===== src/rtl/wb_pkg.sv =====
// Shared encodings for the writeback scheduler: mux selects, FSM states and fault codes.
package wb_pkg;

   localparam logic [1:0] WB_ALU = 2'b00;
   localparam logic [1:0] WB_MEM = 2'b01;
   localparam logic [1:0] WB_PC4 = 2'b10;
   localparam logic [1:0] WB_IMM = 2'b11;

   typedef enum logic [1:0] {
      IDLE,
      WAIT_RESP,
      ERR
   } wb_state_t;

   localparam logic [1:0] ERR_NONE     = 2'b00;
   localparam logic [1:0] ERR_TIMEOUT  = 2'b01;
   localparam logic [1:0] ERR_SPURIOUS = 2'b10;

endpackage


===== src/rtl/wb_hazard_unit.sv =====
// Combinational execute-stage stall while a load is outstanding: second load, RAW, WAW and
// write-port conflict with the returning load.
module wb_hazard_unit
   import wb_pkg::*;
#(
   parameter int unsigned REG_AW = 5
) (
   input  logic              ex_valid,
   input  logic [1:0]        ex_wb_src,
   input  logic [REG_AW-1:0] ex_rd,
   input  logic [REG_AW-1:0] ex_rs1,
   input  logic [REG_AW-1:0] ex_rs2,
   input  logic              ex_rs1_used,
   input  logic              ex_rs2_used,
   input  logic [REG_AW-1:0] pend_rd,
   input  logic              ld_pending,
   input  logic              mem_rvalid,
   output logic              stall
);

   logic is_load;
   logic rd_nz;
   logic raw;
   logic waw;
   logic port_conflict;

   always_comb begin
      is_load       = (ex_wb_src == WB_MEM);
      rd_nz         = (ex_rd != '0);
      raw           = (pend_rd != '0) &&
                      ((ex_rs1_used && (ex_rs1 == pend_rd)) ||
                       (ex_rs2_used && (ex_rs2 == pend_rd)));
      waw           = !is_load && rd_nz && (ex_rd == pend_rd);
      port_conflict = mem_rvalid && !is_load && rd_nz;
      stall         = ld_pending && ex_valid && (is_load || raw || waw || port_conflict);
   end

endmodule


===== src/rtl/wb_scheduler.sv =====
// Register-file write-port owner: merges execute results with one outstanding load,
// stalls execute on hazards and watchdogs the load.
module wb_scheduler
   import wb_pkg::*;
#(
   parameter int unsigned TIMEOUT = 64,
   parameter int unsigned REG_AW  = 5
) (
   input  logic              clk,
   input  logic              rst,
   input  logic              ex_valid,
   input  logic [1:0]        ex_wb_src,
   input  logic [REG_AW-1:0] ex_rd,
   input  logic [REG_AW-1:0] ex_rs1,
   input  logic [REG_AW-1:0] ex_rs2,
   input  logic              ex_rs1_used,
   input  logic              ex_rs2_used,
   input  logic              mem_rvalid,
   output logic              ex_ready,
   output logic              rf_we,
   output logic [REG_AW-1:0] rf_waddr,
   output logic [1:0]        wb_sel,
   output logic              ld_pending,
   output logic              err,
   output logic [1:0]        err_code
);

   localparam int unsigned TW = (TIMEOUT > 2) ? $clog2(TIMEOUT) : 1;

   wb_state_t         fsm;
   logic [REG_AW-1:0] pend_rd;
   logic [TW-1:0]     timer;
   logic [1:0]        err_code_q;

   logic stall;
   logic ex_is_load;
   logic ex_wr;
   logic ld_wr;

   wb_hazard_unit #(
      .REG_AW (REG_AW)
   ) u_hazard (
      .ex_valid    (ex_valid),
      .ex_wb_src   (ex_wb_src),
      .ex_rd       (ex_rd),
      .ex_rs1      (ex_rs1),
      .ex_rs2      (ex_rs2),
      .ex_rs1_used (ex_rs1_used),
      .ex_rs2_used (ex_rs2_used),
      .pend_rd     (pend_rd),
      .ld_pending  (ld_pending),
      .mem_rvalid  (mem_rvalid),
      .stall       (stall)
   );

   always_comb begin
      ld_pending = (fsm == WAIT_RESP);
      err        = (fsm == ERR);
      err_code   = err_code_q;
      ex_is_load = (ex_wb_src == WB_MEM);
      ex_ready   = !err && !stall;
      ex_wr      = ex_valid && ex_ready && !ex_is_load && (ex_rd != '0);
      ld_wr      = ld_pending && mem_rvalid && (pend_rd != '0);
      rf_we      = ex_wr || ld_wr;
      rf_waddr   = '0;
      wb_sel     = WB_ALU;
      // Hazard logic guarantees ex_wr and ld_wr are never both set.
      if (ld_wr) begin
         rf_waddr = pend_rd;
         wb_sel   = WB_MEM;
      end else if (ex_wr) begin
         rf_waddr = ex_rd;
         wb_sel   = ex_wb_src;
      end
   end

   always_ff @(posedge clk) begin
      if (rst) begin
         fsm        <= IDLE;
         pend_rd    <= '0;
         timer      <= '0;
         err_code_q <= ERR_NONE;
      end else begin
         unique case (fsm)
            IDLE: begin
               if (mem_rvalid) begin
                  fsm        <= ERR;
                  err_code_q <= ERR_SPURIOUS;
               end else if (ex_valid && ex_is_load) begin
                  fsm     <= WAIT_RESP;
                  pend_rd <= ex_rd;
                  timer   <= '0;
               end
            end
            WAIT_RESP: begin
               if (mem_rvalid) begin
                  fsm <= IDLE;
               end else if (timer == TW'(TIMEOUT - 1)) begin
                  fsm        <= ERR;
                  err_code_q <= ERR_TIMEOUT;
               end else begin
                  timer <= timer + 1'b1;
               end
            end
            ERR: fsm <= ERR;
            default: fsm <= ERR;
         endcase
      end
   end

endmodule


===== config.mk =====
export PLATFORM = asap7
export DESIGN_NAME = wb_scheduler
export DESIGN_NICKNAME = d
export VERILOG_FILES = /design/src/rtl/wb_pkg.sv /design/src/rtl/wb_hazard_unit.sv /design/src/rtl/wb_scheduler.sv
export SDC_FILE = /design/constraint.sdc
export NUM_CORES = 1
export LEC_CHECK = 0
export BUFFER_PORTS_ARGS = -buffer_cell BUFx3_ASAP7_75t_R
export CORE_MARGIN = 1.5
export CORE_UTILIZATION = 35
export CORNER = WC
export DETAILED_ROUTE_END_ITERATION = 12
export MAX_ROUTING_LAYER = M5
export PLACE_DENSITY = 0.58
export SLEW_MARGIN = 15
export SYNTH_ARGS = -nofsm -noshare
export SYNTH_HDL_FRONTEND = slang
export SYNTH_SLANG_ARGS = --single-unit

===== constraint.sdc =====
# times in ps, capacitances in fF
create_clock -name clk -period 1255 [get_ports clk]
set_input_delay 188.25 -clock clk [delete_from_list [all_inputs] [get_ports clk]]
set_output_delay 188.25 -clock clk [all_outputs]
set_load 1 [all_outputs]

===== asap7_excerpts/config.mk =====
# From asap7/config.mk (excerpt)
# The design's config.mk overrides what is set with ?=.
export DONT_USE_CELLS          = *x1p*_ASAP7* *xp*_ASAP7*
export DONT_USE_CELLS          += SDF* ICG*
export MIN_ROUTING_LAYER       ?= M2
export MIN_CLK_ROUTING_LAYER   ?= M4
export MAX_ROUTING_LAYER       ?= M7

===== asap7_excerpts/tech.lef =====
# From asap7/lef/asap7_tech_1x_201209.lef (excerpt)
LAYER M2
  TYPE ROUTING ;
  DIRECTION HORIZONTAL ;
  WIDTH 0.018 ;
  PITCH 0.045 0.036 ;
END M2
LAYER M3
  TYPE ROUTING ;
  DIRECTION VERTICAL ;
  PITCH 0.036 ;
  WIDTH 0.018 ;
END M3
LAYER M4
  TYPE ROUTING ;
  DIRECTION HORIZONTAL ;
  PITCH 0.048 ;
  WIDTH 0.024 ;
END M4
LAYER M5
  TYPE ROUTING ;
  DIRECTION VERTICAL ;
  PITCH 0.048 ;
  WIDTH 0.024 ;
END M5
LAYER M6
  TYPE ROUTING ;
  DIRECTION HORIZONTAL ;
  PITCH 0.064 ;
  WIDTH 0.032 ;
END M6
LAYER M7
  TYPE ROUTING ;
  DIRECTION VERTICAL ;
  PITCH 0.064 ;
  WIDTH 0.032 ;
  TYPE ROUTING ;
  DIRECTION VERTICAL ;
END M7
# From asap7/lef/asap7sc7p5t_28_R_1x_220121a.lef (excerpt)
SITE asap7sc7p5t
  CLASS CORE ;
  SIZE 0.054 BY 0.270 ;
END asap7sc7p5t

===== asap7_excerpts/setRC.tcl =====
# From asap7/setRC.tcl (excerpt)
# Resistance in kohm and capacitance in fF, per um of wire. Final timing uses extracted values instead.
set_layer_rc -layer M2 -resistance 4.62311E-02 -capacitance 1.84542E-01
set_layer_rc -layer M3 -resistance 3.63251E-02 -capacitance 1.53955E-01
set_layer_rc -layer M4 -resistance 2.03083E-02 -capacitance 1.89434E-01
set_layer_rc -layer M5 -resistance 1.93005E-02 -capacitance 1.71593E-01
set_layer_rc -layer M6 -resistance 1.18619E-02 -capacitance 1.76146E-01
set_layer_rc -layer M7 -resistance 1.25311E-02 -capacitance 1.47030E-01
set_wire_rc -signal -resistance 3.23151E-02 -capacitance 1.73323E-01
set_wire_rc -clock -resistance 5.13971E-02 -capacitance 1.44549E-01

===== asap7_excerpts/cells.lib =====
/* Parts of the Liberty data used for synthesis and timing (excerpt, values as in the source).
   Cells: for some kinds of gate, the type with the most total area after synthesis of run 1. Some
   cells of the worst setup path after layout of run 1 are included. Some of that path's arcs have
   their delay table, with only the index points near the path's slews and loads. Where several
   tables fit an arc's edges, the slowest sets its delay; tables that set no delay on this path are
   left out. Units and nominal conditions, the same in each file, are given once. Everything else is
   left out. */
/* asap7/lib/NLDM/asap7sc7p5t_AO_RVT_SS_nldm_211120.lib.gz */
library (asap7sc7p5t_AO_RVT_SS_nldm_211120) {
  delay_model : table_lookup;
  capacitive_load_unit (1,ff);
  leakage_power_unit : "1pW";
  time_unit : "1ps";
  voltage_unit : "1V";
  nom_temperature : 100;
  nom_voltage : 0.63;
  operating_conditions (PVT_0P63V_100C) {
    process : 1;
    temperature : 100;
    voltage : 0.63;
  }
  lu_table_template (delay_template_7x7_x1) {
    variable_1 : input_net_transition;
    variable_2 : total_output_net_capacitance;
  }
  cell (AO21x2_ASAP7_75t_R) {
    area : 0.10206;
    pin (Y) {
      direction : output;
      function : "(A1 * A2) + (B)";
      timing () {
        related_pin : "B";
        timing_sense : positive_unate;
        timing_type : combinational;
        when : "(!A1 * A2)";
        cell_fall (delay_template_7x7_x1) {
          index_1 ("10, 20, 40");
          index_2 ("2.88, 5.76, 11.52");
          values ( \
            "45.0613, 53.7826, 68.9471", \
            "47.4237, 56.1538, 71.3187", \
            "52.3515, 61.021, 76.1931" \
          );
        }
      }
    }
    pin (A1) {
      direction : input;
      capacitance : 0.514953;
    }
    pin (A2) {
      direction : input;
      capacitance : 0.529686;
    }
    pin (B) {
      direction : input;
      capacitance : 0.530288;
    }
  }
  cell (AO32x1_ASAP7_75t_R) {
    area : 0.11664;
    pin (Y) {
      direction : output;
      function : "(A1 * A2 * A3) + (B1 * B2)";
      timing () {
        related_pin : "B1";
        timing_sense : positive_unate;
        timing_type : combinational;
        when : "(A1 * A2 * !A3 * B2)";
        cell_fall (delay_template_7x7_x1) {
          index_1 ("20, 40");
          index_2 ("0.72, 1.44");
          values ( \
            "46.2675, 51.5442", \
            "52.4547, 57.7129" \
          );
        }
      }
    }
    pin (A1) {
      direction : input;
      capacitance : 0.466978;
    }
    pin (A2) {
      direction : input;
      capacitance : 0.382854;
    }
    pin (A3) {
      direction : input;
      capacitance : 0.431154;
    }
    pin (B1) {
      direction : input;
      capacitance : 0.415392;
    }
    pin (B2) {
      direction : input;
      capacitance : 0.373094;
    }
  }
}
/* asap7/lib/NLDM/asap7sc7p5t_INVBUF_RVT_SS_nldm_220122.lib.gz */
library (asap7sc7p5t_INVBUF_RVT_SS_nldm_211120) {
  lu_table_template (delay_template_7x7_x1) {
    variable_1 : input_net_transition;
    variable_2 : total_output_net_capacitance;
  }
  cell (BUFx3_ASAP7_75t_R) {
    area : 0.08748;
    pin (Y) {
      direction : output;
      function : "A";
      timing () {
        related_pin : "A";
        timing_sense : positive_unate;
        timing_type : combinational;
        cell_fall (delay_template_7x7_x1) {
          index_1 ("5, 10, 20, 40");
          index_2 ("1.44, 2.88");
          values ( \
            "24.8193, 28.1881", \
            "26.432, 29.8185", \
            "30.0864, 33.4763", \
            "37.0392, 40.4033" \
          );
        }
      }
    }
    pin (A) {
      direction : input;
      capacitance : 0.587707;
    }
  }
  cell (INVx1_ASAP7_75t_R) {
    area : 0.04374;
    leakage_power () {
      value : 707.158;
    }
    pin (Y) {
      direction : output;
      function : "!A";
    }
    pin (A) {
      direction : input;
      capacitance : 0.578766;
    }
  }
}
/* asap7/lib/NLDM/asap7sc7p5t_OA_RVT_SS_nldm_211120.lib.gz */
library (asap7sc7p5t_OA_RVT_SS_nldm_211120) {
  lu_table_template (delay_template_7x7_x1) {
    variable_1 : input_net_transition;
    variable_2 : total_output_net_capacitance;
  }
  cell (OA211x2_ASAP7_75t_R) {
    area : 0.11664;
    leakage_power () {
      value : 2244.72;
    }
    pin (Y) {
      direction : output;
      function : "(A1 * B * C) + (A2 * B * C)";
      timing () {
        related_pin : "C";
        timing_sense : positive_unate;
        timing_type : combinational;
        when : "(A1 * A2 * B)";
        cell_fall (delay_template_7x7_x1) {
          index_1 ("10, 20, 40");
          index_2 ("1.44, 2.88");
          values ( \
            "56.8892, 63.1709", \
            "60.2558, 66.5479", \
            "67.6786, 73.9354" \
          );
        }
      }
    }
    pin (A1) {
      direction : input;
      capacitance : 0.452518;
    }
    pin (A2) {
      direction : input;
      capacitance : 0.481403;
    }
    pin (B) {
      direction : input;
      capacitance : 0.364942;
    }
    pin (C) {
      direction : input;
      capacitance : 0.375156;
    }
  }
}
/* asap7/lib/NLDM/asap7sc7p5t_SEQ_RVT_SS_nldm_220123.lib */
library (asap7sc7p5t_SEQ_RVT_SS_nldm_220123) {
  cell (DFFHQNx1_ASAP7_75t_R) {
    area : 0.2916;
    leakage_power () {
      value : 3148.24;
    }
    pin (QN) {
      direction : output;
      function : "IQN";
    }
    pin (CLK) {
      direction : input;
      capacitance : 0.446638;
    }
    pin (D) {
      direction : input;
      capacitance : 0.524726;
    }
    ff (IQN,IQNN) {
      clocked_on : "CLK";
      next_state : "!D";
    }
  }
}
/* asap7/lib/NLDM/asap7sc7p5t_SIMPLE_RVT_SS_nldm_211120.lib.gz */
library (asap7sc7p5t_SIMPLE_RVT_SS_nldm_211120) {
  lu_table_template (delay_template_7x7_x1) {
    variable_1 : input_net_transition;
    variable_2 : total_output_net_capacitance;
  }
  cell (AND3x1_ASAP7_75t_R) {
    area : 0.08748;
    pin (Y) {
      direction : output;
      function : "(A * B * C)";
      timing () {
        related_pin : "C";
        timing_sense : positive_unate;
        timing_type : combinational;
        cell_fall (delay_template_7x7_x1) {
          index_1 ("10, 20, 40");
          index_2 ("0.72, 1.44, 2.88");
          values ( \
            "23.9155, 27.985, 35.3525", \
            "27.5578, 31.6213, 39.0076", \
            "34.0864, 38.1808, 45.5834" \
          );
        }
      }
    }
    pin (A) {
      direction : input;
      capacitance : 0.548668;
    }
    pin (B) {
      direction : input;
      capacitance : 0.511133;
    }
    pin (C) {
      direction : input;
      capacitance : 0.510343;
    }
  }
  cell (NAND2x1_ASAP7_75t_R) {
    area : 0.08748;
    leakage_power () {
      value : 1019.9;
    }
    pin (Y) {
      direction : output;
      function : "(!A) + (!B)";
    }
    pin (A) {
      direction : input;
      capacitance : 0.924899;
    }
    pin (B) {
      direction : input;
      capacitance : 0.924444;
    }
  }
  cell (OR5x1_ASAP7_75t_R) {
    area : 0.11664;
    pin (Y) {
      direction : output;
      function : "(A) + (B) + (C) + (D) + (E)";
      timing () {
        related_pin : "E";
        timing_sense : positive_unate;
        timing_type : combinational;
        cell_fall (delay_template_7x7_x1) {
          index_1 ("10, 20");
          index_2 ("1.44, 2.88");
          values ( \
            "78.8959, 90.0949", \
            "80.7947, 91.9709" \
          );
        }
      }
    }
    pin (A) {
      direction : input;
      capacitance : 0.483058;
    }
    pin (B) {
      direction : input;
      capacitance : 0.434739;
    }
    pin (C) {
      direction : input;
      capacitance : 0.433194;
    }
    pin (D) {
      direction : input;
      capacitance : 0.434474;
    }
    pin (E) {
      direction : input;
      capacitance : 0.47167;
    }
  }
  cell (XNOR2x2_ASAP7_75t_R) {
    area : 0.16038;
    leakage_power () {
      value : 3279.96;
    }
    pin (Y) {
      direction : output;
      function : "(A * B) + (!A * !B)";
    }
    pin (A) {
      direction : input;
      capacitance : 0.902191;
    }
    pin (B) {
      direction : input;
      capacitance : 0.858791;
    }
  }
}

# == Cells and area after synthesis of run 1, for the excerpt's cell types ==
# synth_cells_by_type
cell,n,area_um2
DFFHQNx1,15,4.374
XNOR2x2,7,1.123
OA211x2,9,1.050
INVx1,21,0.919
NAND2x1,9,0.787
OR5x1,6,0.700
AO32x1,5,0.583
AND3x1,6,0.525
BUFx3,6,0.525
AO21x2,1,0.102
types not in the excerpt (22),67,7.115
all cells,152,17.802

# == Cell delays on the worst setup path of the routed design of run 1 ==
# Loads are pin plus wire capacitance. Wire resistance can move a delay away from a plain table lookup.
# layout_path_start
kind,in2out
port_arrival_ps,188.2
# layout_path_arcs
cell,arc,edges,wire_delay_in_ps,input_transition_ps,output_load_fF,cell_delay_ps
BUFx3,A->Y,fall->fall,0.1,0.2,2.70,26.1
OR5x1,E->Y,fall->fall,0.3,16.8,1.47,80.4
OA211x2,C->Y,fall->fall,0.2,34.5,1.71,66.8
AND3x1,C->Y,fall->fall,0.1,25.5,0.59,28.6
AO21x2,B->Y,fall->fall,0.0,12.5,4.19,49.3
AO32x1,B1->Y,fall->fall,0.8,32.7,0.76,50.5
BUFx3,A->Y,fall->fall,0.1,18.7,1.18,29.0
# layout_path_end
arrival_time_ps,520.4
required_ps,1066.8
slack_ps,546.3

==> results of run 1 <==
## cell families after synthesis
logic type / after synthesis
buf+inv: 42
compound gates: 39
simple gates: 45
xor+xnor: 11
flops: 15
## cell type report
class | count | area (um^2)
Clock buffer | 4 | 0.423
Fill cell | 240 | 27.0
Inverter | 21 | 0.919
Multi-Input combinational cell | 95 | 10.5
Sequential cell | 15 | 4.37
Tap cell | 50 | 1.46
Timing Repair Buffer | 35 | 3.06
## worst max path at each step
stage | startpoint | end | slack, ps | depth (start not counted)
floorplan | ex_rd[0] | rf_waddr[0] | 594 | 6
global placement | ex_rd[0] | rf_waddr[0] | 552 | 7
detailed placement | ex_rd[0] | rf_waddr[1] | 548 | 7
CTS | ex_rd[0] | rf_waddr[4] | 547 | 7
global route | ex_rd[0] | rf_waddr[1] | 540 | 7
finish | ex_rd[0] | rf_waddr[4] | 546 | 7
## where the power goes
part / leakage, nW / switching (mW) / total, mW / internal [mW]
clock network: 7.07 / 0.00370 / 0.00822 / 0.00452
registers: 38.7 / 0.000468 / 0.0119 / 0.0114
logic: 211 / 0.00274 / 0.00703 / 0.00408
## state kept, by name, indices dropped and copies added, names as in the netlist
register,count
fsm,2
timer,6
err_code,2
pend_rd,5
## stage by stage
| stage | instances | total power, mW | setup WS, ps |
|---|---|---|---|
| finish | 220 | 0.0271 | 546 |
| global route | 220 | 0.0279 | 540 |
| CTS | 220 | 0.0273 | 547 |
| detailed placement | 216 | 0.0194 | 548 |
| global placement | 216 | 0.0193 | 552 |
| floorplan | 152 | 0.0172 | 594 |
## placed cells by master, fill, tap and decap left out, drive strengths merged
master	instances
AND3	6
OAI21	4
XOR2	1
OA211	9
AND2	5
OA21	4
AND5	1
OR3	8
NAND2	9
OR5	6
NOR2	2
OR4	2
DFFHQN	15
OA22	1
AOI211	1
AO22	1
NOR3	1
AND4	2
OAI22	1
AO32	5
AOI21	4
INV	21
AO21	9
XNOR2	10
BUF	39
OR2	3
## routing by layer
layer	global-route usage, %	up-vias
M1	-	550
M5	1.96	0
M7	-	-
M4	2.18	19
M6	-	0
M2	9.41	731
M3	8.72	69
==> key figures, run 1 <==
Outcome
  – Status: complete, no violations

Finish
  – Share of layout cells above drive strength 1: a little over two fifths
  – Area Overhead vs Synth: 16.6%
  – Cell area after layout: ~21 um^2
  – Core Util, Final: 43.5%
  – # nets final: 194
  – N_diodes: 0

Synth
  – Syn Inst Count: 152
  – Synth Register Bits: 15
  – Avg Inst Size Synth: about 0.12 um^2
  – Main synth FF type: DFFHQNx1
  – Syn nets: ~180
  – Compound-cell area share of the yosys netlist: 24.6%
  – Largest area contributor in the netlist: DFFHQNx1
  – Most common cell in the netlist: INVx1
  – XOR/XNOR Fraction of Synth Area: 10.2%
  – List of most frequent post-synthesis cells: INVx1 (21), DFFHQNx1 (15), BUFx2 (10)
  – Asr flop ratio synth: 0%
  – Post-synthesis cell area: between 15 and 20 um^2
  – Post-synthesis adder-cell area fraction: 0%
  – Share of the synthesized area in the top cell type: between 20% and 30%
  – Synth top area cells: DFFHQNx1 (25%), XNOR2x2 (6.3%), OA211x2 (5.9%)
  – Post-synthesis simple-gate area fraction: 24.4%
  – Synth warnings: 1
  – Sequential area share after synthesis: 24.6%
  – Main combinational cell family by area after synthesis: compound AO/OA/AOI/OAI gates
  – Post-synthesis cell type count: 32

Worst setup path
  – CP cell instances: BUFx3, OR5x1, OA211x2, AND3x1, AO21x2, AO32x1, BUFx3
  – Max stage delay on crit path: 80 ps
  – Worst setup SP type: primary input
  – Crit. End Element: output pin
  – CP max-delay cell: OR5x1
  – CP top delay family: compound AO/OA/AOI/OAI gates
  – CP bufs+invs: 2
  – Crit path top cell by count: BUFx3
  – Worst R2R Path Depth: 5
  – Max FO, Critical Path: 7
  – FF-to-FF End: timer[3]
  – Worst R2R Start: fsm[1]
  – Flop2flop setup slack: roughly 770 ps
  – WS Path Type: primary input to output pin
  – WP data required: 1067 ps
  – CP arrival: 520 ps

Route
  – Vias: around 1400
  – Routed WL: 379 um
  – DR WL M3: 176 um
  – Top layer used by detailed routing: M5
  – Number of remaining DRC errors: 0
  – ANT nets after route: 0
  – DR iter-0 viols: 36
  – TritonRoute pass-1 iters: 2
  – Wl on M2: 145 um
  – Wire per inst: 1.72 um
  – Vias per cell: 6.22
  – M4 WL: 36 um

Global routing
  – Global-route wire length before repair: approximately 590 um
  – Vias in the first global route: 1290
  – Total track usage: 5.92%
  – Pin count of the biggest net entering global routing: 13
  – GRT Residual Overflow: 0

Floorplan
  – Initial Util: 37.3%
  – Die area: 103 um^2
  – Die W: 10.1 um
  – Chip Height: 10.1 um
  – I/O pin count: 36
  – Cell row count: 25
  – Core Box Area: 47.7 um^2

Clock network
  – Clock tree buffer depth: 2
  – TritonCTS clock tree: done
  – Clk root buf: BUFx2
  – H-tree depth: 1
  – Clock sink count: 15
  – Worst-Skew Late Latency: between 60 and 70 ps
  – CTS resizes: 0
  – Reg clk slew, reported paths: ~47 ps
  – Post-CTS Setup Inserts: 0
  – CTS Hold Bufs: 0
  – Number of buffers created by CTS: 3

Min path
  – Worst Hold Depth: 1
  – HP Start: timer[5]
  – Worst Hold Path EP: timer[5]
  – Hold Crit Class: flop to flop

Power and ir drop
  – Leakage: around 260 nW
  – Power Density: 1310 nW/um^2
  – VDD IR max: 0.360 mV

Placement
  – RePlAce Congestion: roughly 0.55
  – Detailed-placement wirelength estimate: 301 um
  – DP Area: 20.3 um^2
  – # port buffers: 35

Timing
  – Hold Fails Final Rpt: 0
  – RSZ-0062 raised after global routing: no
  – Hold Slack: 90.1 ps
  – Setup TNS: 0 ps
  – Worst-Margin Slew: 150 ps
  – Final period util: around 56%
  – Fmax: about 1400 MHz
  – Setup Viol. Count Final: 0
  – Setup Skew: 7.55 ps
  – Slew headroom: a little over half
  – Final slew viol count: 0
  – Crit path time final: 709 ps

Run
  – Max-cap viol count: 0
Power figures use the tool's default switching activity.
==> run 2: changes to the inputs <==
--- a/config.mk
+++ b/config.mk
@@ -11,7 +11,7 @@
 export CORNER = WC
 export DETAILED_ROUTE_END_ITERATION = 12
 export MAX_ROUTING_LAYER = M5
-export PLACE_DENSITY = 0.58
+export PLACE_DENSITY = 0.6
 export SLEW_MARGIN = 15
 export SYNTH_ARGS = -nofsm -noshare
 export SYNTH_HDL_FRONTEND = slang
==> constraint.sdc (replaced) <==
# times in ps, capacitances in fF
create_clock -name clk -period 570 [get_ports clk]
set_input_delay 85.5 -clock clk [delete_from_list [all_inputs] [get_ports clk]]
set_output_delay 85.5 -clock clk [all_outputs]
set_load 1 [all_outputs]
==> key figures, run 2 (synthesized netlist as in run 1, its figures left out) <==
Outcome
  – Status: finished with violations
  – Failing checks: setup timing

Timing
  – Crit path time final: just under 600 ps
  – RSZ-0062 raised after global routing: yes
  – Final slew viol count: 0
  – Worst-Margin Slew: 123 ps
  – Final setup margin: -15.4 ps
  – Final period util: 103%
  – Setup Viol. Count Final: 8
  – Setup Skew: 6.84 ps
  – Setup TNS: -90.7 ps
  – Fmax: around 1700 MHz
  – Hold Fails Final Rpt: 0
  – Slew headroom: 61.6%

Finish
  – # nets final: about 210
  – Top Registers: timer: 6 flops, pend_rd: 5 flops
  – Area Overhead vs Synth: 25.0%
  – N_diodes: 0
  – Non-Filler Instances: approximately 240
  – Number of flip-flops in the largest register: 6
  – Top reg by flops: timer
  – Commonest non-fill, non-tap cell in the layout: BUFx3
  – Share of layout cells above drive strength 1: 48.6%
  – Most frequent cells in the layout: BUFx3 (37), INVx1 (21), BUFx2 (14)

Global routing
  – Global-route wire length before repair: 636 um
  – Total track usage: around 6.3%
  – GRT Residual Overflow: 0
  – Vias in the first global route: 1416
  – Pin count of the biggest net entering global routing: 13

Worst setup path
  – Max FO, Critical Path: 7
  – CP arrival: 500 ps
  – Crit path top cell by count: BUFx3
  – WS Path Type: flop to output pin
  – CP max-delay cell: DFFHQNx2
  – CP bufs+invs: 2
  – WP data required: 485 ps
  – Crit. End Element: output pin
  – CP cell instances: BUFx3, XNOR2x1, OR5x1, AND4x1, AO21x2, AO32x1, BUFx3
  – Flop2flop setup slack: around 160 ps
  – Worst R2R Path Depth: 5
  – Worst R2R Start: fsm[1]
  – FF-to-FF End: timer[3]
  – Worst setup SP type: flop
  – CP top delay family: simple AND/OR/NAND/NOR gates
  – Max stage delay on crit path: 114 ps

Clock network
  – Clock tree buffer depth: 2
  – Clk root buf: BUFx2
  – Reg clk slew, reported paths: between 40 and 50 ps
  – CTS Hold Bufs: 0
  – Clock sink count: 15
  – Number of buffers created by CTS: 3
  – H-tree depth: 1
  – Worst-Skew Late Latency: 66 ps
  – TritonCTS clock tree: done

Min path
  – HP Start: rst
  – Worst Hold Depth: 2
  – Hold Crit Class: primary input to flop
  – Worst Hold Path EP: timer[3]

Route
  – Routed WL: 411 um
  – Wire per inst: 1.75 um
  – Number of remaining DRC errors: 0
  – TritonRoute pass-1 iters: 2
  – DR iter-0 viols: 30
  – Vias per cell: 6.40
  – ANT nets after route: 0
  – Vias: approximately 1500

Floorplan
  – Die area: 103 um^2
  – Die W: roughly 10 um
  – Initial Util: 37.3%
  – I/O pin count: 36
  – Core Box Area: 47.7 um^2
  – Cell row count: 25
  – Chip Height: ~10 um

Placement
  – # port buffers: 35
  – Worst Setup Slack post-DPL: 50.9 ps
  – RePlAce Congestion: 0.606
  – Placed insts: 217
  – Detailed-placement wirelength estimate: ~310 um

Run
  – Max-cap viol count: 0

Power and ir drop
  – Power after layout: 0.0611 mW
  – Power Density: 2750 nW/um^2
  – VDD IR max: 0.877 mV
  – Leakage: 288 nW
==> run 2: worst max path at each step <==
stage	slack, ps	depth (start not counted)	from	end
after global placement	52	6	pend_rd[2]	rf_waddr[1]
after floorplan	86	6	pend_rd[1]	rf_waddr[0]
after global routing	-25	6	pend_rd[0]	rf_waddr[2]
final	-15	7	pend_rd[2]	rf_waddr[4]
after CTS	-10	6	pend_rd[3]	rf_waddr[4]
after detailed placement	51	6	pend_rd[2]	rf_waddr[2]
==> run 2: where the power goes <==
group          internal (mW)  switching (mW)  total [mW]
Combinational        0.00993         0.00671      0.0169
Clock                0.00996         0.00833      0.0183
Sequential            0.0251        0.000808      0.0259
==> run 2: metal layers <==
metal | share of wire (%) | vias to the layer above | global-route usage (%) | wire length [um]
M4 | 8.0 | 32 | 1.37 | 33
M7 | 0 | - | - | 0
M6 | 0 | 0 | - | 0
M3 | 47 | 94 | 9.64 | 193
M5 | 7.8 | 0 | 2.88 | 32
M1 | - | 581 | - | -
M2 | 37 | 798 | 9.83 | 152
==> run 2: cell type report <==
| cell class | count | area, um^2 |
|---|---|---|
| flip-flops and latches | 15 | 4.42 |
| fillers | 255 | 25.5 |
| clock buffers | 4 | 0.423 |
| well taps | 50 | 1.46 |
| inverters | 21 | 0.919 |
| multi-input cells | 95 | 10.7 |
| repair buffers | 50 | 4.33 |
==> run 2: what timing repair did <==
item | CTS | global route
setup endpoints to repair | 9 | 9
gates resized for setup | 3 | 1
pin swaps | 0 | 8
setup buffers | 11 | 3
==> run 2: per-stage QoR <==
step,cell area [um^2],utilization [%],hold slack (ps)
after floorplan,17.8,-,87.0
after global placement,20.4,42.7,89.9
after detailed placement,20.4,42.7,91.9
after CTS,21.9,45.8,32.6
after global routing,22.2,46.6,31.5
final,22.2,46.6,32.1
==> run 3: changes to the inputs <==
--- a/config.mk
+++ b/config.mk
@@ -6,12 +6,15 @@
 export NUM_CORES = 1
 export LEC_CHECK = 0
 export BUFFER_PORTS_ARGS = -buffer_cell BUFx3_ASAP7_75t_R
+export CELL_PAD_IN_SITES_DETAIL_PLACEMENT = 0
+export CELL_PAD_IN_SITES_GLOBAL_PLACEMENT = 1
 export CORE_MARGIN = 1.5
 export CORE_UTILIZATION = 35
 export CORNER = WC
 export DETAILED_ROUTE_END_ITERATION = 12
+export GPL_ROUTABILITY_DRIVEN = 1
 export MAX_ROUTING_LAYER = M5
-export PLACE_DENSITY = 0.6
+export PLACE_DENSITY = 0.74
 export SLEW_MARGIN = 15
 export SYNTH_ARGS = -nofsm -noshare
 export SYNTH_HDL_FRONTEND = slang
==> key figures, run 3 (synthesized netlist as in run 1, its figures left out) <==
Worst setup path
  – CP arrival: 488 ps
  – CP cell instances: BUFx6f, AND2x4, OR4x2, OA22x2, AO21x2, AO32x1, BUFx3
  – Max FO, Critical Path: 7
  – Crit. End Element: output pin
  – WS Path Type: flop to output pin
  – Worst setup SP type: flop
  – Max stage delay on crit path: 111 ps
  – CP max-delay cell: DFFHQNx2
  – CP bufs+invs: 2
  – WP data required: 485 ps
  – CP top delay family: compound AO/OA/AOI/OAI gates

Finish
  – Area Overhead vs Synth: 23.5%
  – # nets final: between 200 and 250
  – Core Util, Final: 46.0%
  – Fillers: 244
  – Share of layout cells above drive strength 1: 47.8%
  – Most frequent cells in the layout: BUFx3 (36), INVx1 (21), BUFx2 (14)
  – Number of flip-flops in the largest register: 6
  – Non-Filler Instances: approximately 230
  – N_diodes: 0
  – Commonest non-fill, non-tap cell in the layout: BUFx3
  – Top reg by flops: timer
  – Top Registers: timer: 6 flops, pend_rd: 5 flops

Clock network
  – TritonCTS clock tree: done
  – Worst-Skew Late Latency: about 64 ps
  – Reg clk slew, reported paths: 42 ps
  – Clock tree buffer depth: 2
  – Clock sink count: 15
  – H-tree depth: 1
  – Clk root buf: BUFx2
  – Number of buffers created by CTS: 3

Route
  – DR iter-0 viols: 23
  – ANT nets after route: 0
  – TritonRoute pass-1 iters: 3
  – Vias per cell: 6.01
  – Wire per inst: 1.71 um
  – Vias: about 1400
  – Routed WL: 399 um
  – Number of remaining DRC errors: 0

Power and ir drop
  – Leakage: 285 nW
  – VDD IR max: a little over 0.7 mV
  – Power Density: 2540 nW/um^2

Global routing
  – Pin count of the biggest net entering global routing: 13
  – Global-route wire length before repair: 655 um
  – Vias in the first global route: 1451
  – GRT Residual Overflow: 0
  – Total track usage: 6.56%

Floorplan
  – Chip Height: around 10 um
  – Die W: 10.1 um
  – I/O pin count: 36
  – Cell row count: 25
  – Initial Util: 37.3%
  – Die area: 103 um^2
  – Core Box Area: 47.7 um^2

Timing
  – Final slew viol count: 0
  – Slew headroom: between 60% and 70%
  – Crit path time final: 574 ps
  – RSZ-0062 raised after global routing: yes
  – Setup Skew: 4.96 ps
  – Hold Fails Final Rpt: 0
  – Final setup margin: -3.86 ps
  – Fmax: between 1500 and 2000 MHz
  – Setup Viol. Count Final: 3
  – Worst-Margin Slew: 118 ps
  – Hold Slack: around 35 ps
  – Setup TNS: -8.58 ps
  – Final period util: 101%

Min path
  – Hold Crit Class: primary input to flop

Placement
  – Placed insts: 218
  – Detailed-placement wirelength estimate: 319 um
  – # port buffers: 35
  – RePlAce Congestion: 0.598

Outcome
  – Status: finished with violations
  – Failing checks: setup timing

Run
  – Max-cap viol count: 0
## run 3: cell count changes in the layout (fill, tap and decap cells not counted), sizes merged
cell | before | now
BUF | 54 | 53
## run 3: layout make-up
cell class	instances	area (um^2)	area share [%]
clock buffer	4	0.292	1.33
inverter	21	0.919	4.18
multi-input combinational	95	10.6	48.1
sequential	15	4.42	20.1
tap	50	1.46	6.63
timing repair buffer	49	4.32	19.6
## run 3: final timing paths
| check | start | end | slack, ps | cells past startpoint |
|---|---|---|---|---|
| max | pend_rd[2] | rf_waddr[1] | -4 | 7 |
| min | rst | err_code[0] | 35 | 2 |
| max reg2reg | fsm[0] | timer[1] | 171 | 5 |
| min reg2reg | timer[5] | timer[5] | 92 | 1 |
## run 3: worst register-to-register path, stage by stage, from the launching register on
cell and delay, ps:
DFFHQNx1 131, NAND2x1 25, OR5x1 78, BUFx2 56, AND2x2 49, OA211x2 58
## run 3: power by group
part	internal [mW]	switching, mW
Sequential	0.0251	0.000544
Clock	0.00554	0.00772
Combinational	0.00982	0.00683
## run 3: metal layers
metal | track usage, % | routed length [um] | up-vias
M1 | - | - | 577
M4 | 1.77 | 27 | 23
M7 | - | 0 | -
M5 | 2.67 | 28 | 0
M2 | 10.1 | 151 | 739
M3 | 10.1 | 192 | 68
M6 | - | 0 | 0
## run 3: timing repair
action                                  CTS  global route
setup buffers                            12             0
hold buffers                              0             0
gates resized for setup                   5             0
endpoints found under the setup margin    9             7
pin swaps                                 9             7
cloned                                    0             0
## run 3: per-stage QoR
step / setup slack [ps] / area [um^2] / total power, mW
global route: -16.7 / 22.0 / 0.0576
global placement: 49.2 / 20.5 / 0.0426
floorplan: 86.3 / 17.8 / 0.0376
detailed placement: 48.6 / 20.5 / 0.0427
CTS: -4.92 / 22.0 / 0.0564
finish: -3.86 / 22.0 / 0.0558
